===== src/rtl/conv_enc_pkg.sv =====
`default_nettype none
// ============================================================================
//  Module      : conv_enc_pkg
//  Description : Shared definitions for the convolutional-encoder frame
//                controller: FSM state type, default constraint length and
//                the generator polynomials used by the encoder.
//  Revision    : 1.0  initial release
// ============================================================================
package conv_enc_pkg;

    // Default encoder constraint length; the tail is K-1 zero bits.
    localparam int unsigned K_DEFAULT = 3;

    // Generator polynomials (octal 7 and 5); MSB taps the newest bit.
    localparam logic [2:0] G0 = 3'b111;
    localparam logic [2:0] G1 = 3'b101;

    // Frame sequencer state encoding.
    localparam logic [2:0] ST_IDLE  = 3'd0;
    localparam logic [2:0] ST_CLEAR = 3'd1;
    localparam logic [2:0] ST_DATA  = 3'd2;
    localparam logic [2:0] ST_TAIL  = 3'd3;
    localparam logic [2:0] ST_DRAIN = 3'd4;

    typedef enum logic [2:0] {
        IDLE  = ST_IDLE,
        CLEAR = ST_CLEAR,
        DATA  = ST_DATA,
        TAIL  = ST_TAIL,
        DRAIN = ST_DRAIN
    } state_t;

endpackage
`default_nettype wire


===== src/rtl/conv_enc_frame_ctrl_sym_buf.sv =====
`default_nettype none
// ============================================================================
//  Module      : sym_buf
//  Description : Two-entry code-symbol serialiser. A load captures both
//                symbols {g1,g0} of one encoder shift; g0 leaves first, then
//                g1. Flags the final symbol of the frame.
//  Revision    : 1.0  initial release
// ============================================================================
module sym_buf (
    input  logic       clock,
    input  logic       reset,
    input  logic       load,
    input  logic [1:0] sym,
    input  logic       load_last,
    input  logic       out_ready,
    output logic       can_load,
    output logic       out_bit,
    output logic       out_valid,
    output logic       out_last
);

    logic       r_g0;
    logic       r_g1;
    logic [1:0] r_cnt;
    logic       r_last;
    logic       w_consume;

    assign out_valid = (r_cnt != 2'd0);
    assign w_consume = out_valid && out_ready;

    // A load is safe when empty, or when the single remaining symbol leaves this cycle.
    assign can_load  = (r_cnt == 2'd0) || ((r_cnt == 2'd1) && out_ready);

    // Head of the buffer: g0 while both are held, g1 once g0 has gone.
    assign out_bit   = out_valid && ((r_cnt == 2'd2) ? r_g0 : r_g1);
    assign out_last  = (r_cnt == 2'd1) && r_last;

    // Load overwrites both entries; otherwise a handshake pops one symbol.
    always_ff @(posedge clock or posedge reset) begin
        if (reset) begin
            r_g0   <= 1'b0;
            r_g1   <= 1'b0;
            r_cnt  <= 2'd0;
            r_last <= 1'b0;
        end else if (load) begin
            r_g0   <= sym[0];
            r_g1   <= sym[1];
            r_cnt  <= 2'd2;
            r_last <= load_last;
        end else if (w_consume) begin
            r_cnt  <= r_cnt - 2'd1;
        end
    end

endmodule
`default_nettype wire


===== src/rtl/conv_enc_frame_ctrl.sv =====
`default_nettype none
// ============================================================================
//  Module      : conv_enc_frame_ctrl
//  Description : Frame sequencer for the rate-1/2 convolutional encoder.
//                Clears the encoder, feeds frame_len data bits then K-1 zero
//                tail bits, and serialises the code symbols one per cycle.
//  Revision    : 1.0  initial release
// ============================================================================
module conv_enc_frame_ctrl
    import conv_enc_pkg::*;
#(
    parameter int unsigned K     = K_DEFAULT,
    parameter int unsigned LEN_W = 16
) (
    input  logic             clock,
    input  logic             reset,
    input  logic             start,
    input  logic [LEN_W-1:0] frame_len,
    input  logic             in_bit,
    input  logic             in_valid,
    output logic             in_ready,
    output logic             enc_clear,
    output logic             enc_shift,
    output logic             enc_bit,
    input  logic [1:0]       enc_sym,
    output logic             out_bit,
    output logic             out_valid,
    input  logic             out_ready,
    output logic             out_last,
    output logic             busy,
    output logic             done
);

    localparam int TW = $clog2(K);

    state_t           r_state;
    logic [LEN_W-1:0] r_remain;
    logic [TW-1:0]    r_tail;
    logic             r_done;

    logic w_can_shift;
    logic w_take;
    logic w_tail_shift;
    logic w_last_tail;
    logic w_out_last;
    logic w_final_hs;

    assign w_take       = (r_state == DATA) && in_valid && w_can_shift;
    assign w_tail_shift = (r_state == TAIL) && w_can_shift;
    assign w_last_tail  = w_tail_shift && (r_tail == TW'(K - 2));
    // Only g1 of the last tail shift carries the last flag, so this is the frame's final handshake.
    assign w_final_hs   = (r_state == DRAIN) && w_out_last && out_ready;

    assign in_ready  = (r_state == DATA) && w_can_shift;
    assign enc_clear = (r_state == CLEAR);
    assign enc_shift = w_take || w_tail_shift;
    assign enc_bit   = (r_state == DATA) && in_bit;
    assign busy      = (r_state != IDLE);
    assign done      = r_done;
    assign out_last  = w_out_last;

    // Frame sequencing: state, remaining data bits and tail shifts issued.
    always_ff @(posedge clock or posedge reset) begin
        if (reset) begin
            r_state  <= IDLE;
            r_remain <= '0;
            r_tail   <= '0;
            r_done   <= 1'b0;
        end else begin
            r_done <= 1'b0;
            case (r_state)
                IDLE: begin
                    if (start) begin
                        r_remain <= frame_len;
                        r_state  <= CLEAR;
                    end
                end
                CLEAR: begin
                    r_tail  <= '0;
                    r_state <= (r_remain == '0) ? TAIL : DATA;
                end
                DATA: begin
                    if (w_take) begin
                        r_remain <= r_remain - LEN_W'(1);
                        if (r_remain == LEN_W'(1)) begin
                            r_state <= TAIL;
                        end
                    end
                end
                TAIL: begin
                    if (w_tail_shift) begin
                        if (w_last_tail) begin
                            r_state <= DRAIN;
                        end else begin
                            r_tail <= r_tail + TW'(1);
                        end
                    end
                end
                DRAIN: begin
                    if (w_final_hs) begin
                        r_done  <= 1'b1;
                        r_state <= IDLE;
                    end
                end
                default: r_state <= IDLE;
            endcase
        end
    end

    sym_buf u_sym_buf (
        .clock     (clock),
        .reset     (reset),
        .load      (enc_shift),
        .sym       (enc_sym),
        .load_last (w_last_tail),
        .out_ready (out_ready),
        .can_load  (w_can_shift),
        .out_bit   (out_bit),
        .out_valid (out_valid),
        .out_last  (w_out_last)
    );

endmodule
`default_nettype wire


===== config.mk =====
export PLATFORM = ihp-sg13g2
export DESIGN_NAME = conv_enc_frame_ctrl
export DESIGN_NICKNAME = d
export VERILOG_FILES = /design/src/rtl/conv_enc_pkg.sv /design/src/rtl/conv_enc_frame_ctrl_sym_buf.sv /design/src/rtl/conv_enc_frame_ctrl.sv
export SDC_FILE = /design/constraint.sdc
export NUM_CORES = 1
export LEC_CHECK = 0
export ABC_AREA = 0
export BUFFER_PORTS_ARGS = -buffer_cell sg13g2_buf_2
export CORE_MARGIN = 20
export CORE_UTILIZATION = 56
export CTS_CLUSTER_SIZE = 7
export DETAILED_ROUTE_END_ITERATION = 8
export HOLD_SLACK_MARGIN = 0.03
export PLACE_DENSITY = 0.91
export RECOVER_POWER = 50
export SLEW_MARGIN = 25
export SYNTH_ARGS = -nofsm -noshare
export SYNTH_HDL_FRONTEND = slang
export SYNTH_SLANG_ARGS = --single-unit
export TNS_END_PERCENT = 20

===== constraint.sdc =====
create_clock -name clock -period 1.2 [get_ports clock]
set_input_delay 0.18 -clock clock [delete_from_list [all_inputs] [get_ports clock]]
set_output_delay 0.18 -clock clock [all_outputs]
set_load 0.05 [all_outputs]

[Word-level counts from Yosys, hierarchy flattened]
Cells that the tools add are included.
Word-level totals
  register bits after elaboration: 27
  input bits: 24
  output and inout port bits: 9
  logic and storage cells: 70
Operators by class
  add/sub/neg operators: 3
  equal/unequal tests: 15
  multiplexer cells: 19
  reduce and logical (&&, ||, !) cells: 25
Operators with widths (count)
  $mux W16: 2
  $pmux W16 S2: 1
  $mux W3: 6
  $eq A16 B1 Y1 const B: 1
  $logic_not A16 Y1: 1
  $sub A16 B1 Y16 const B: 1
  $pmux W3 S5: 1
  $logic_and A1 B1 Y1: 12
  $ne A2 B2 Y1 const B: 5
  $mux W2: 4
  $reduce_bool A2 Y1: 4
  $eq A3 B2 Y1 const B: 2
  $reduce_and A3 Y1: 2
  $reduce_and A6 Y1: 1
  $eq A2 B1 Y1 const B: 2
  $mux W1: 4
  $ne A2 B1 Y1 const B: 2
  $pmux W2 S2: 1
  $eq A3 B1 Y1 const B: 1
  $eq A3 B3 Y1 const B: 1
  $logic_not A3 Y1: 1
  $reduce_bool A3 Y1: 1
  $add A2 B1 Y2 const B: 1
  $eq A2 B2 Y1 const B: 1
  other kinds (3): 4

[Logic depth before layout (Yosys ltp)]
Gate-level depths: netlist of the first run.
  depth after elaboration: 8
  gate-level depth with buffers: 8

[Hierarchy]
Synthesis of the first run repeated with hierarchy kept, for this count alone.
Second synthesis, totals
  cell total of the unflattened synthesis: 199
  area, all modules: 2920.9 sq um
Modules (own cells, without submodules)
  conv_enc_frame_ctrl: instances 1, cells each 178, area each 2505.4 sq um, seq. area each 1077.8 sq um
  sym_buf: instances 1, cells each 21, area each 415.5 sq um, seq. area each 244.9 sq um

[Worst setup path after synthesis of the first run]
Ideal clock, no wire load.
  path kind: reg2reg
  start point: reg r_state[1]
  end point: reg u_sym_buf.r_g0
  arrival time: 1.176 ns
  required time: 1.077 ns
  path slack: -0.099 ns
  cell stages (with the launch flop): 6
  buffers on the path: 1
  period minus slack after synthesis: 1.299 ns
  path through: dfrbpq_1 > buf_2 > nor2b_1 > o21ai_1 > nor2_1 > mux2_1
On the way
  word-level cells in the longest chain between the ends: 4
RTL lines
  start: declaration: line conv_enc_frame_ctrl.sv:36  | state_t r_state;
  start signal: assignment: line conv_enc_frame_ctrl.sv:80  | r_state <= (r_remain == '0) ? TAIL : DATA;
  $eq A3 B2 Y1: line conv_enc_frame_ctrl.sv:48  | assign w_take = (r_state == DATA) && in_valid && w_can_shift;
  $logic_and A1 B1 Y1 (2 in a row): line conv_enc_frame_ctrl.sv:48
  $logic_or A1 B1 Y1 (*): line conv_enc_frame_ctrl.sv:56  | assign enc_shift = w_take || w_tail_shift;
  net enc_shift: line conv_enc_frame_ctrl.sv:23  | output logic enc_shift,
  end signal: assignment: line conv_enc_frame_ctrl_sym_buf.sv:46  | r_g0 <= sym[0];
  end: declaration: line conv_enc_frame_ctrl_sym_buf.sv:22  | logic r_g0;
Mark *: on every way through the listed nets, which the timed path passes. The rest lies on a longest branch.
A chain may end at the register's enable or synchronous reset.

[Worst setup path after layout of the first run]
  start point: reg r_state[2]
  end point: out enc_bit
On the way
  word-level cells in the longest chain between the ends: 2
RTL lines
  $eq A3 B2 Y1: line conv_enc_frame_ctrl.sv:57  | assign enc_bit = (r_state == DATA) && in_bit;
  $logic_and A1 B1 Y1: line conv_enc_frame_ctrl.sv:57
  end: declaration: line conv_enc_frame_ctrl.sv:24  | output logic enc_bit,
Every way passes these cells.

==> impl_metrics.toml, run 1 <==
[cts]
numCtsBuffers = 5
cts_hold_buf = 0
clk_transition_reported_paths_ps = 50
cts_tree = "built"
cts_max_level = 2
clock-sinks = 27
clock_path_buffers = 2
cts_root_buffer = "buf_4"
clk_latency_ps = 200

[final_layout]
num_antenna_cells = 0
drive_above_1_share = 0.210
seq_area_um2 = 1320
fin_cells = 262
fin_nets = 287
multi_input_comb_area_um2 = 1470
final_util = 0.709
syn_to_final_growth_pct = 18.0
fillers = 242

[timing]
fin_skew_ps = 8.54
hold_violations = 0
clock.fmax_mhz = 842
drv_fanout = 0
setup_viol = 0
rsz0062_at_grt = "true"
worst_slew_pin_slew_ps = 252
hold_ws_ps = 167
period_needed_ps = 1190
maxSlewViolCount = 0
finalCritPeriodShare = 0.989
maxSlewHeadroom = 0.900
fin_ws_ps = 13.0

[die]
taps = 0
placementRows = 18
initial_core_util = 0.600
die_area_um2 = 12700
ios = 33
fp.dieW_um = 113
die_y_um = 113
core_region_area_um2 = 4930

[logic_synthesis]
synth-seq-cells = 27
synth_top_cell_by_area = "dfrbpq_1"
yosys_warnings = 1
netlist_instances = 202
avgSynthCellArea_um2 = 14.7
syn-num-nets = 226
synth.distinct_cells = 29
syn_area_um2 = 2960
synth-seq-area-share = 0.447
synth_area_leaders = "dfrbpq_1 45%, o21ai_1 8.3%, a21oi_1 6.1%"
synth_top_area_frac = 0.447

[worst_setup_path]
arrival_ps = 1010
cp-start-kind = "flop"
worstSetupEndpointType = "output port"
crit_start = "r_state[2]$_DFFE_PP0P_"
reg2reg_to = "r_remain[8]$_DFFE_PP0P_"
crit_end = "enc_bit"
cp.required_ps = 1020
reg2reg_slack_ps = 90
cp_max_fo = 4
reg2reg_depth = 6
r2r-start = "r_remain[1]$_DFFE_PP0P_"
critPathKind = "flop to output port"

[min_path]
min_path_type = "primary input to flop"

[routing]
wl_metal4_um = 254
post_drt_via_cell_ratio = 6.33
vias = 1658
wl_metal3_um = 2590
drt-total-wl_um = 6090
dr.first_iter.drc_count = 113
drc_errors = 0
final_antenna_net_count = 0
drt-metal2-wl_um = 3240
wire_per_inst_um = 23.3
dr.pass1.iters = 4

[global_routing]
grt_overflow_total = 0
grt_pass1_vias = 1682
antenna_found_initial = 0
grt_pass1_wl_um = 10100
grt_max_degree = 9
track_usage = 0.0714

[job]
max_cap_violations = 0

[placed_design]
io_buffer_count = 32
hpwl_um = 4860
gp_congestion = 0.502
place_inst = 255
place_ws_ps = 73.2

[power_and_ir_drop]
total_power_w = 0.00407
ir_drop_uv = 9850
p_leak_nw = 109
p_per_area_nw_per_um2 = 1160

[outcome]
outcome = "complete, no violations"
timing repair:
action / CTS / global route
endpoints found under the hold margin: 0 / 0
setup buffers: 1 / 0
pin swaps: 1 / 1
gates resized for setup: 4 / 10
endpoints found under the setup margin: 2 / 15
synth_stat cells:
library cell  count
nand3_1          12
inv_1            14
nor4_1            4
nand4_1           4
nor2_1           19
and3_1            1
buf_1             1
and2_1            3
or4_1             3
buf_2             4
a21o_1            6
dfrbpq_1         27
mux2_1            2
nand3b_1          1
nor2_2            1
nand2_1          16
o21ai_1          27
nor3_1            9
or2_1             3
buf_8             3
a22oi_1           5
nand2_2           1
or3_1             1
nor2b_1           4
nor4_2            1
and4_1            2
nand2b_1          7
buf_4             1
a21oi_1          20
worst max-delay path, stage by stage (launching register included):
cell      delay (ps)
dfrbpq_1         200
buf_2            100
nand2b_2         120
nor2_2            80
buf_2            100
and2_1            90
buf_4            120
cell usage in the layout (no fill, tap or decap), drive strengths merged, types with 3 or more instances in the layout:
cell    count
a21o        6
a21oi      20
a22oi       5
and2        3
buf        68
dfrbpq     27
inv        15
nand2      17
nand2b      7
nand3      12
nand4       4
nor2       20
nor2b       4
nor3        9
nor4        5
o21ai      27
or2         3
or4         3
metal layers:
layer	GRT usage	vias to the layer above	part of all wire
Metal3	0.108	58	0.42
Metal2	0.188	744	0.53
Metal1	-	854	-
Metal5	0	-	0.0013
Metal4	0	2	0.042
power by group:
group	switching, W	internal, W	total [W]
combinational	0.00112	0.000670	0.00179
sequential	0.000202	0.00173	0.00193
clock	0.000195	0.000157	0.000352
total	0.00151	0.00255	0.00407
how the worst min path moves through the flow:
stage	start	endpoint	depth (start not counted)
2_1_floorplan	u_sym_buf.r_last$_DFFE_PP0P_	u_sym_buf.r_last$_DFFE_PP0P_	2
3_3_place_gp	r_remain[12]$_DFFE_PP0P_	r_remain[12]$_DFFE_PP0P_	2
3_5_place_dp	r_tail[1]$_DFFE_PP0P_	r_tail[1]$_DFFE_PP0P_	1
4_1_cts	frame_len[0]	r_remain[0]$_DFFE_PP0P_	3
5_1_grt	enc_sym[1]	u_sym_buf.r_g1$_DFFE_PP0P_	2
6_report	frame_len[0]	r_remain[0]$_DFFE_PP0P_	3
layout make-up:
cell class	instances	area share
multi-input cells	152	0.421
flip-flops and latches	27	0.379
repair buffers	63	0.156
inverters	14	0.0218
clock buffers	5	0.0208
clock inverters	1	0.00156
flip-flops by register name, indices dropped and copies added, names as in the netlist:
signal / count
u_sym_buf.r_cnt: 2
u_sym_buf.r_g0: 1
done: 1
r_tail: 2
u_sym_buf.r_g1: 1
u_sym_buf.r_last: 1
r_state: 3
r_remain: 16
through the flow:
| step | TNS, ps | area (µm²) |
|---|---|---|
| final | 0 | 3490 |
| after global routing | -82.2 | 3490 |
| after CTS | -23.0 | 3450 |
| after detailed placement | 0 | 3350 |
| after global placement | 0 | 3350 |
| after floorplan | 0 | 2960 |
kinds of logic (layout without fill, tap and decap cells):
family | count (synthesis) | count (layout) | share of synthesized area
AO/OA/AOI/OAI | 58 | 58 | 0.188
buffers and inverters | 23 | 83 | 0.0692
flip-flops | 27 | 27 | 0.447
multiplexers | 2 | 2 | 0.0123
AND/OR/NAND/NOR | 92 | 92 | 0.284
No activity file was read; power rests on OpenSTA's default activity.
==> run 2: changes to the inputs <==
--- a/config.mk
+++ b/config.mk
@@ -7,12 +7,14 @@
 export LEC_CHECK = 0
 export ABC_AREA = 0
 export BUFFER_PORTS_ARGS = -buffer_cell sg13g2_buf_2
+export CELL_PAD_IN_SITES_DETAIL_PLACEMENT = 0
+export CELL_PAD_IN_SITES_GLOBAL_PLACEMENT = 1
 export CORE_MARGIN = 20
-export CORE_UTILIZATION = 56
+export CORE_UTILIZATION = 43
 export CTS_CLUSTER_SIZE = 7
 export DETAILED_ROUTE_END_ITERATION = 8
 export HOLD_SLACK_MARGIN = 0.03
-export PLACE_DENSITY = 0.91
+export PLACE_DENSITY = 0.9
 export RECOVER_POWER = 50
 export SLEW_MARGIN = 25
 export SYNTH_ARGS = -nofsm -noshare
==> constraint.sdc (replaced) <==
create_clock -name clock -period 1.2 [get_ports clock]
set_input_delay 0.06 -clock clock [delete_from_list [all_inputs] [get_ports clock]]
set_output_delay 0.06 -clock clock [all_outputs]
set_load 0.05 [all_outputs]
==> impl_metrics.toml, run 2 (synthesis results as in run 1) <==
[cts]
clock-sinks = 27
cts_root_buffer = "buf_4"
clk_latency_ps = 200
post-cts-setup-buffer-count = 0
clock_path_buffers = 2
cts_tree = "built"
numCtsBuffers = 5
clk_transition_reported_paths_ps = 50
cts_hold_buf = 0
cts_max_level = 2

[timing]
setup_viol = 0
rsz0062_at_grt = "true"
maxSlewViolCount = 0
fin_setup_tns_ps = 0
finalCritPeriodShare = 0.938
worst_slew_pin_slew_ps = 258
drv_fanout = 0
fin_skew_ps = 8.61
period_needed_ps = 1130
maxSlewHeadroom = 0.897
clock.fmax_mhz = 889
hold_ws_ps = 47.0
hold_violations = 0

[final_layout]
final_util = 0.524
final_cell_mix = "34 x buf_2, 27 x o21ai_1, 26 x dfrbpq_1, 20 x a21oi_1, 20 x buf_1"
top_regs = "r_remain (16), r_state (3)"
top_register = "r_remain"
num_antenna_cells = 0
largest_reg_flops = 16
seq_area_um2 = 1320
fin_nets = 281
drive_above_1_share = 0.199
final_common_cell = "buf_2"
fin_cells = 256
multi_input_comb_area_um2 = 1450
syn_to_final_growth_pct = 16.1
fillers = 400

[die]
ios = 33
fp.dieW_um = 123
taps = 0
die_y_um = 123
die_area_um2 = 15100
placementRows = 21
core_region_area_um2 = 6550
initial_core_util = 0.452

[worst_setup_path]
worstSetupEndpointType = "flop"
critPathBufInv = 0
cp.required_ps = 1290
critPathMaxStageDelay_ps = 280
cp-start-kind = "flop"
critPathKind = "flop to flop"
r2r-start = "r_remain[0]$_DFFE_PP0P_"
cp_top_family = "simple AND/OR/NAND/NOR gates"
reg2reg_to = "r_remain[14]$_DFFE_PP0P_"
reg2reg_depth = 5
cp_cell_sequence = "or4_1 -> nor2_2 -> a21o_1 -> a21oi_1 -> or3_1"
cp_max_fo = 7
slowest_stage = "or4_1"
reg2reg_slack_ps = 70
arrival_ps = 1220

[min_path]
hold_depth = 2
min_from = "enc_sym[0]"
min_path_type = "primary input to flop"
hold_end = "u_sym_buf.r_g0$_DFFE_PP0P_"

[placed_design]
io_buffer_count = 32
gp_congestion = 0.495
place_inst = 250
hpwl_um = 4790

[routing]
final_antenna_net_count = 0
dr.first_iter.drc_count = 66
drt-total-wl_um = 6000
dr.pass1.iters = 4
vias = 1581
post_drt_via_cell_ratio = 6.18
wire_per_inst_um = 23.4
drc_errors = 0

[global_routing]
grt_overflow_total = 0
grt_pass1_wl_um = 9850
grt_max_degree = 9
grt_pass1_vias = 1636
antenna_found_initial = 0
track_usage = 0.0567

[outcome]
outcome = "complete, no violations"

[power_and_ir_drop]
p_per_area_nw_per_um2 = 1170
ir_drop_uv = 8830
p_leak_nw = 207
total_power_w = 0.00403

[job]
max_cap_violations = 0
run 2: cell type report:
cell class	count	share of cell area
Multi-Input combinational cell	152	0.422
Sequential cell	27	0.385
Timing Repair Buffer	57	0.147
Inverter	14	0.0222
Clock buffer	5	0.0211
Clock inverter	1	0.00158
run 2: routing by layer:
| metal | track usage | vias up | routed length, µm |
|---|---|---|---|
| Metal1 | - | 841 | - |
| Metal2 | 0.145 | 698 | 3180 |
| Metal3 | 0.0891 | 42 | 2710 |
| Metal4 | 0 | 0 | 111 |
| Metal5 | 0 | - | 0 |
run 2: per-stage QoR:
step / cell area, µm² / setup WS, ps
floorplan: 2960 / 114
global placement: 3330 / 59.2
detailed placement: 3330 / 50.4
CTS: 3410 / 0.307
global route: 3440 / -6.00
finish: 3440 / 74.9
run 2: how the worst max path moves through the flow:
stage | startpoint | to | slack [ps] | cells after the start
floorplan | r_state[1]$_DFFE_PP0P_ | u_sym_buf.r_g0$_DFFE_PP0P_ | 110 | 5
global placement | r_state[1]$_DFFE_PP0P_ | r_remain[8]$_DFFE_PP0P_ | 60 | 6
detailed placement | r_state[1]$_DFFE_PP0P_ | r_remain[8]$_DFFE_PP0P_ | 50 | 6
CTS | r_state[2]$_DFFE_PP0P_ | enc_bit | 0.3 | 6
global route | r_remain[0]$_DFFE_PP0P_ | r_remain[14]$_DFFE_PP0P_ | -6 | 5
finish | r_remain[0]$_DFFE_PP0P_ | r_remain[14]$_DFFE_PP0P_ | 70 | 5
run 2: timing repair:
action                                  in CTS  in global routing
endpoints found under the hold margin        0                  0
gates cloned                                 0                  0
endpoints found under the setup margin       1                 15
pin swaps                                    0                  0
gates resized for setup                      1                  8
run 2: power breakdown:
group	switching, W	internal (W)	total [W]
sequential	0.000209	0.00173	0.00194
clock	0.000202	0.000157	0.000359
combinational	0.00107	0.000667	0.00173
==> run 3: changes to the inputs <==
--- a/config.mk
+++ b/config.mk
@@ -10,11 +10,11 @@
 export CELL_PAD_IN_SITES_DETAIL_PLACEMENT = 0
 export CELL_PAD_IN_SITES_GLOBAL_PLACEMENT = 1
 export CORE_MARGIN = 20
-export CORE_UTILIZATION = 43
+export CORE_UTILIZATION = 35
 export CTS_CLUSTER_SIZE = 7
 export DETAILED_ROUTE_END_ITERATION = 8
 export HOLD_SLACK_MARGIN = 0.03
-export PLACE_DENSITY = 0.9
+export PLACE_DENSITY = 0.77
 export RECOVER_POWER = 50
 export SLEW_MARGIN = 25
 export SYNTH_ARGS = -nofsm -noshare
==> impl_metrics.toml, run 3 (synthesis results as in run 1) <==
[worst_setup_path]
crit_start = "r_state[2]$_DFFE_PP0P_"
worstSetupEndpointType = "flop"
r2r-start = "r_state[2]$_DFFE_PP0P_"
cp_cell_sequence = "or2_1 -> nor4_1 -> a21o_2 -> buf_1 -> a21oi_1 -> a21oi_1"
arrival_ps = 1200
reg2reg_depth = 6
cp_max_fo = 7
critPathMaxStageDelay_ps = 200
path_common_cell = "a21oi_1"
cp-start-kind = "flop"
slowest_stage = "dfrbpq_1"
cp.required_ps = 1270
critPathKind = "flop to flop"

[die]
core_region_area_um2 = 7970
die_y_um = 132
ios = 33
fp.dieW_um = 132
die_area_um2 = 17400
taps = 0
initial_core_util = 0.372
placementRows = 23

[placed_design]
hpwl_um = 4950
io_buffer_count = 32
place_inst = 254
place_ws_ps = 41.1
gp_congestion = 0.478

[cts]
clk_transition_reported_paths_ps = 50
numCtsBuffers = 5
post-cts-setup-buffer-count = 0
cts_max_level = 2
clk_latency_ps = 190
clock_path_buffers = 2
clock-sinks = 27
cts_root_buffer = "buf_4"
cts_tree = "built"

[min_path]
min_path_type = "primary input to flop"
hold_depth = 3
min_from = "frame_len[0]"

[outcome]
outcome = "complete, no violations"

[timing]
drv_fanout = 0
fin_skew_ps = 2.47
clock.fmax_mhz = 884
setup_viol = 0
worst_slew_pin_slew_ps = 274
finalCritPeriodShare = 0.943
maxSlewHeadroom = 0.891
hold_ws_ps = 52.5
hold_violations = 0
fin_ws_ps = 69.0
rsz0062_at_grt = "true"
maxSlewViolCount = 0
fin_setup_tns_ps = 0
period_needed_ps = 1130

[global_routing]
antenna_found_initial = 0
use_metal2 = 0.127
grt_max_degree = 9
track_usage = 0.0509
grt_overflow_total = 0
grt_pass1_wl_um = 9990
grt_pass1_vias = 1669
metal3_usage = 0.0809
busiest_layer = "Metal2"
metal4_usage = 0.00216

[final_layout]
fillers = 516
final_common_cell = "buf_2"
fin_cells = 260
syn_to_final_growth_pct = 16.9
fin_nets = 285
top_regs = "r_remain (16), r_state (3)"
top_register = "r_remain"
num_antenna_cells = 0
largest_reg_flops = 16
drive_above_1_share = 0.185
seq_area_um2 = 1320
multi_input_comb_area_um2 = 1450
final_cell_mix = "31 x buf_2, 27 x o21ai_1, 27 x buf_1, 26 x dfrbpq_1, 20 x a21oi_1"

[routing]
vias = 1591
dr.pass1.iters = 6
post_drt_via_cell_ratio = 6.12
dr.first_iter.drc_count = 72
drt-total-wl_um = 6360
drc_errors = 0
final_antenna_net_count = 0
wire_per_inst_um = 24.4

[power_and_ir_drop]
power_frac_seq = 0.477
p_leak_nw = 293
internal_power_w = 0.00255
ir_drop_uv = 8440
p_sw_w = 0.00149
p_clk_frac = 0.086
power_frac_comb = 0.436
swShare = 0.368
p_per_area_nw_per_um2 = 1170

[job]
max_cap_violations = 0
## run 3: changes by cell type in the layout (fill, tap and decap cells not counted), sizes merged
cell / previous run / this run
buf: 62 / 66
## run 3: final timing paths
path                            slack (ps)                           end
worst max register to register          70      r_remain[15]$_DFFE_PP0P_
worst min-delay path                    50       r_remain[0]$_DFFE_PP0P_
max in group asynchronous              650        r_state[1]$_DFFE_PP0P_
worst max-delay path                    70      r_remain[15]$_DFFE_PP0P_
min in group asynchronous              240         r_tail[1]$_DFFE_PP0P_
worst min register to register         310  u_sym_buf.r_last$_DFFE_PP0P_
## run 3: final cells by class
class,count,share of cell area
Multi-Input combinational cell,152,0.420
Sequential cell,27,0.383
Timing Repair Buffer,61,0.153
Inverter,14,0.0220
Clock buffer,5,0.0210
Clock inverter,1,0.00157
## run 3: what timing repair did
item,CTS,global route
setup endpoints to repair,2,13
hold buffers,0,0
pin swaps,0,1
gates resized for setup,2,5
## run 3: critical path: cells and delay by family (launching register included)
family	cells	cell delay, ps
AO/OA/AOI/OAI	3	330
buffers and inverters	1	170
flip-flops	1	200
AND/OR/NAND/NOR	2	310
## run 3: power groups by stage
stage	clock network (W)	registers, W	logic (W)
final	0.000349	0.00193	0.00176
after global routing	0.000394	0.00196	0.00194
after CTS	0.000365	0.00193	0.00174
after detailed placement	0	0.00194	0.00172
after global placement	0	0.00194	0.00171
after floorplan	0	0.00189	0.00129
## run 3: metal layers
metal | wire length, µm | share of wire
Metal2 | 3430 | 0.54
Metal3 | 2760 | 0.43
Metal4 | 165 | 0.026
Metal5 | 0 | 0
## run 3: stage by stage
stage / utilization / power, W / area [µm²]
after floorplan: - / 0.00318 / 2960
after global placement: 0.421 / 0.00365 / 3360
after detailed placement: 0.421 / 0.00366 / 3360
after CTS: 0.432 / 0.00403 / 3440
after global routing: 0.434 / 0.00429 / 3460
final: 0.434 / 0.00404 / 3460
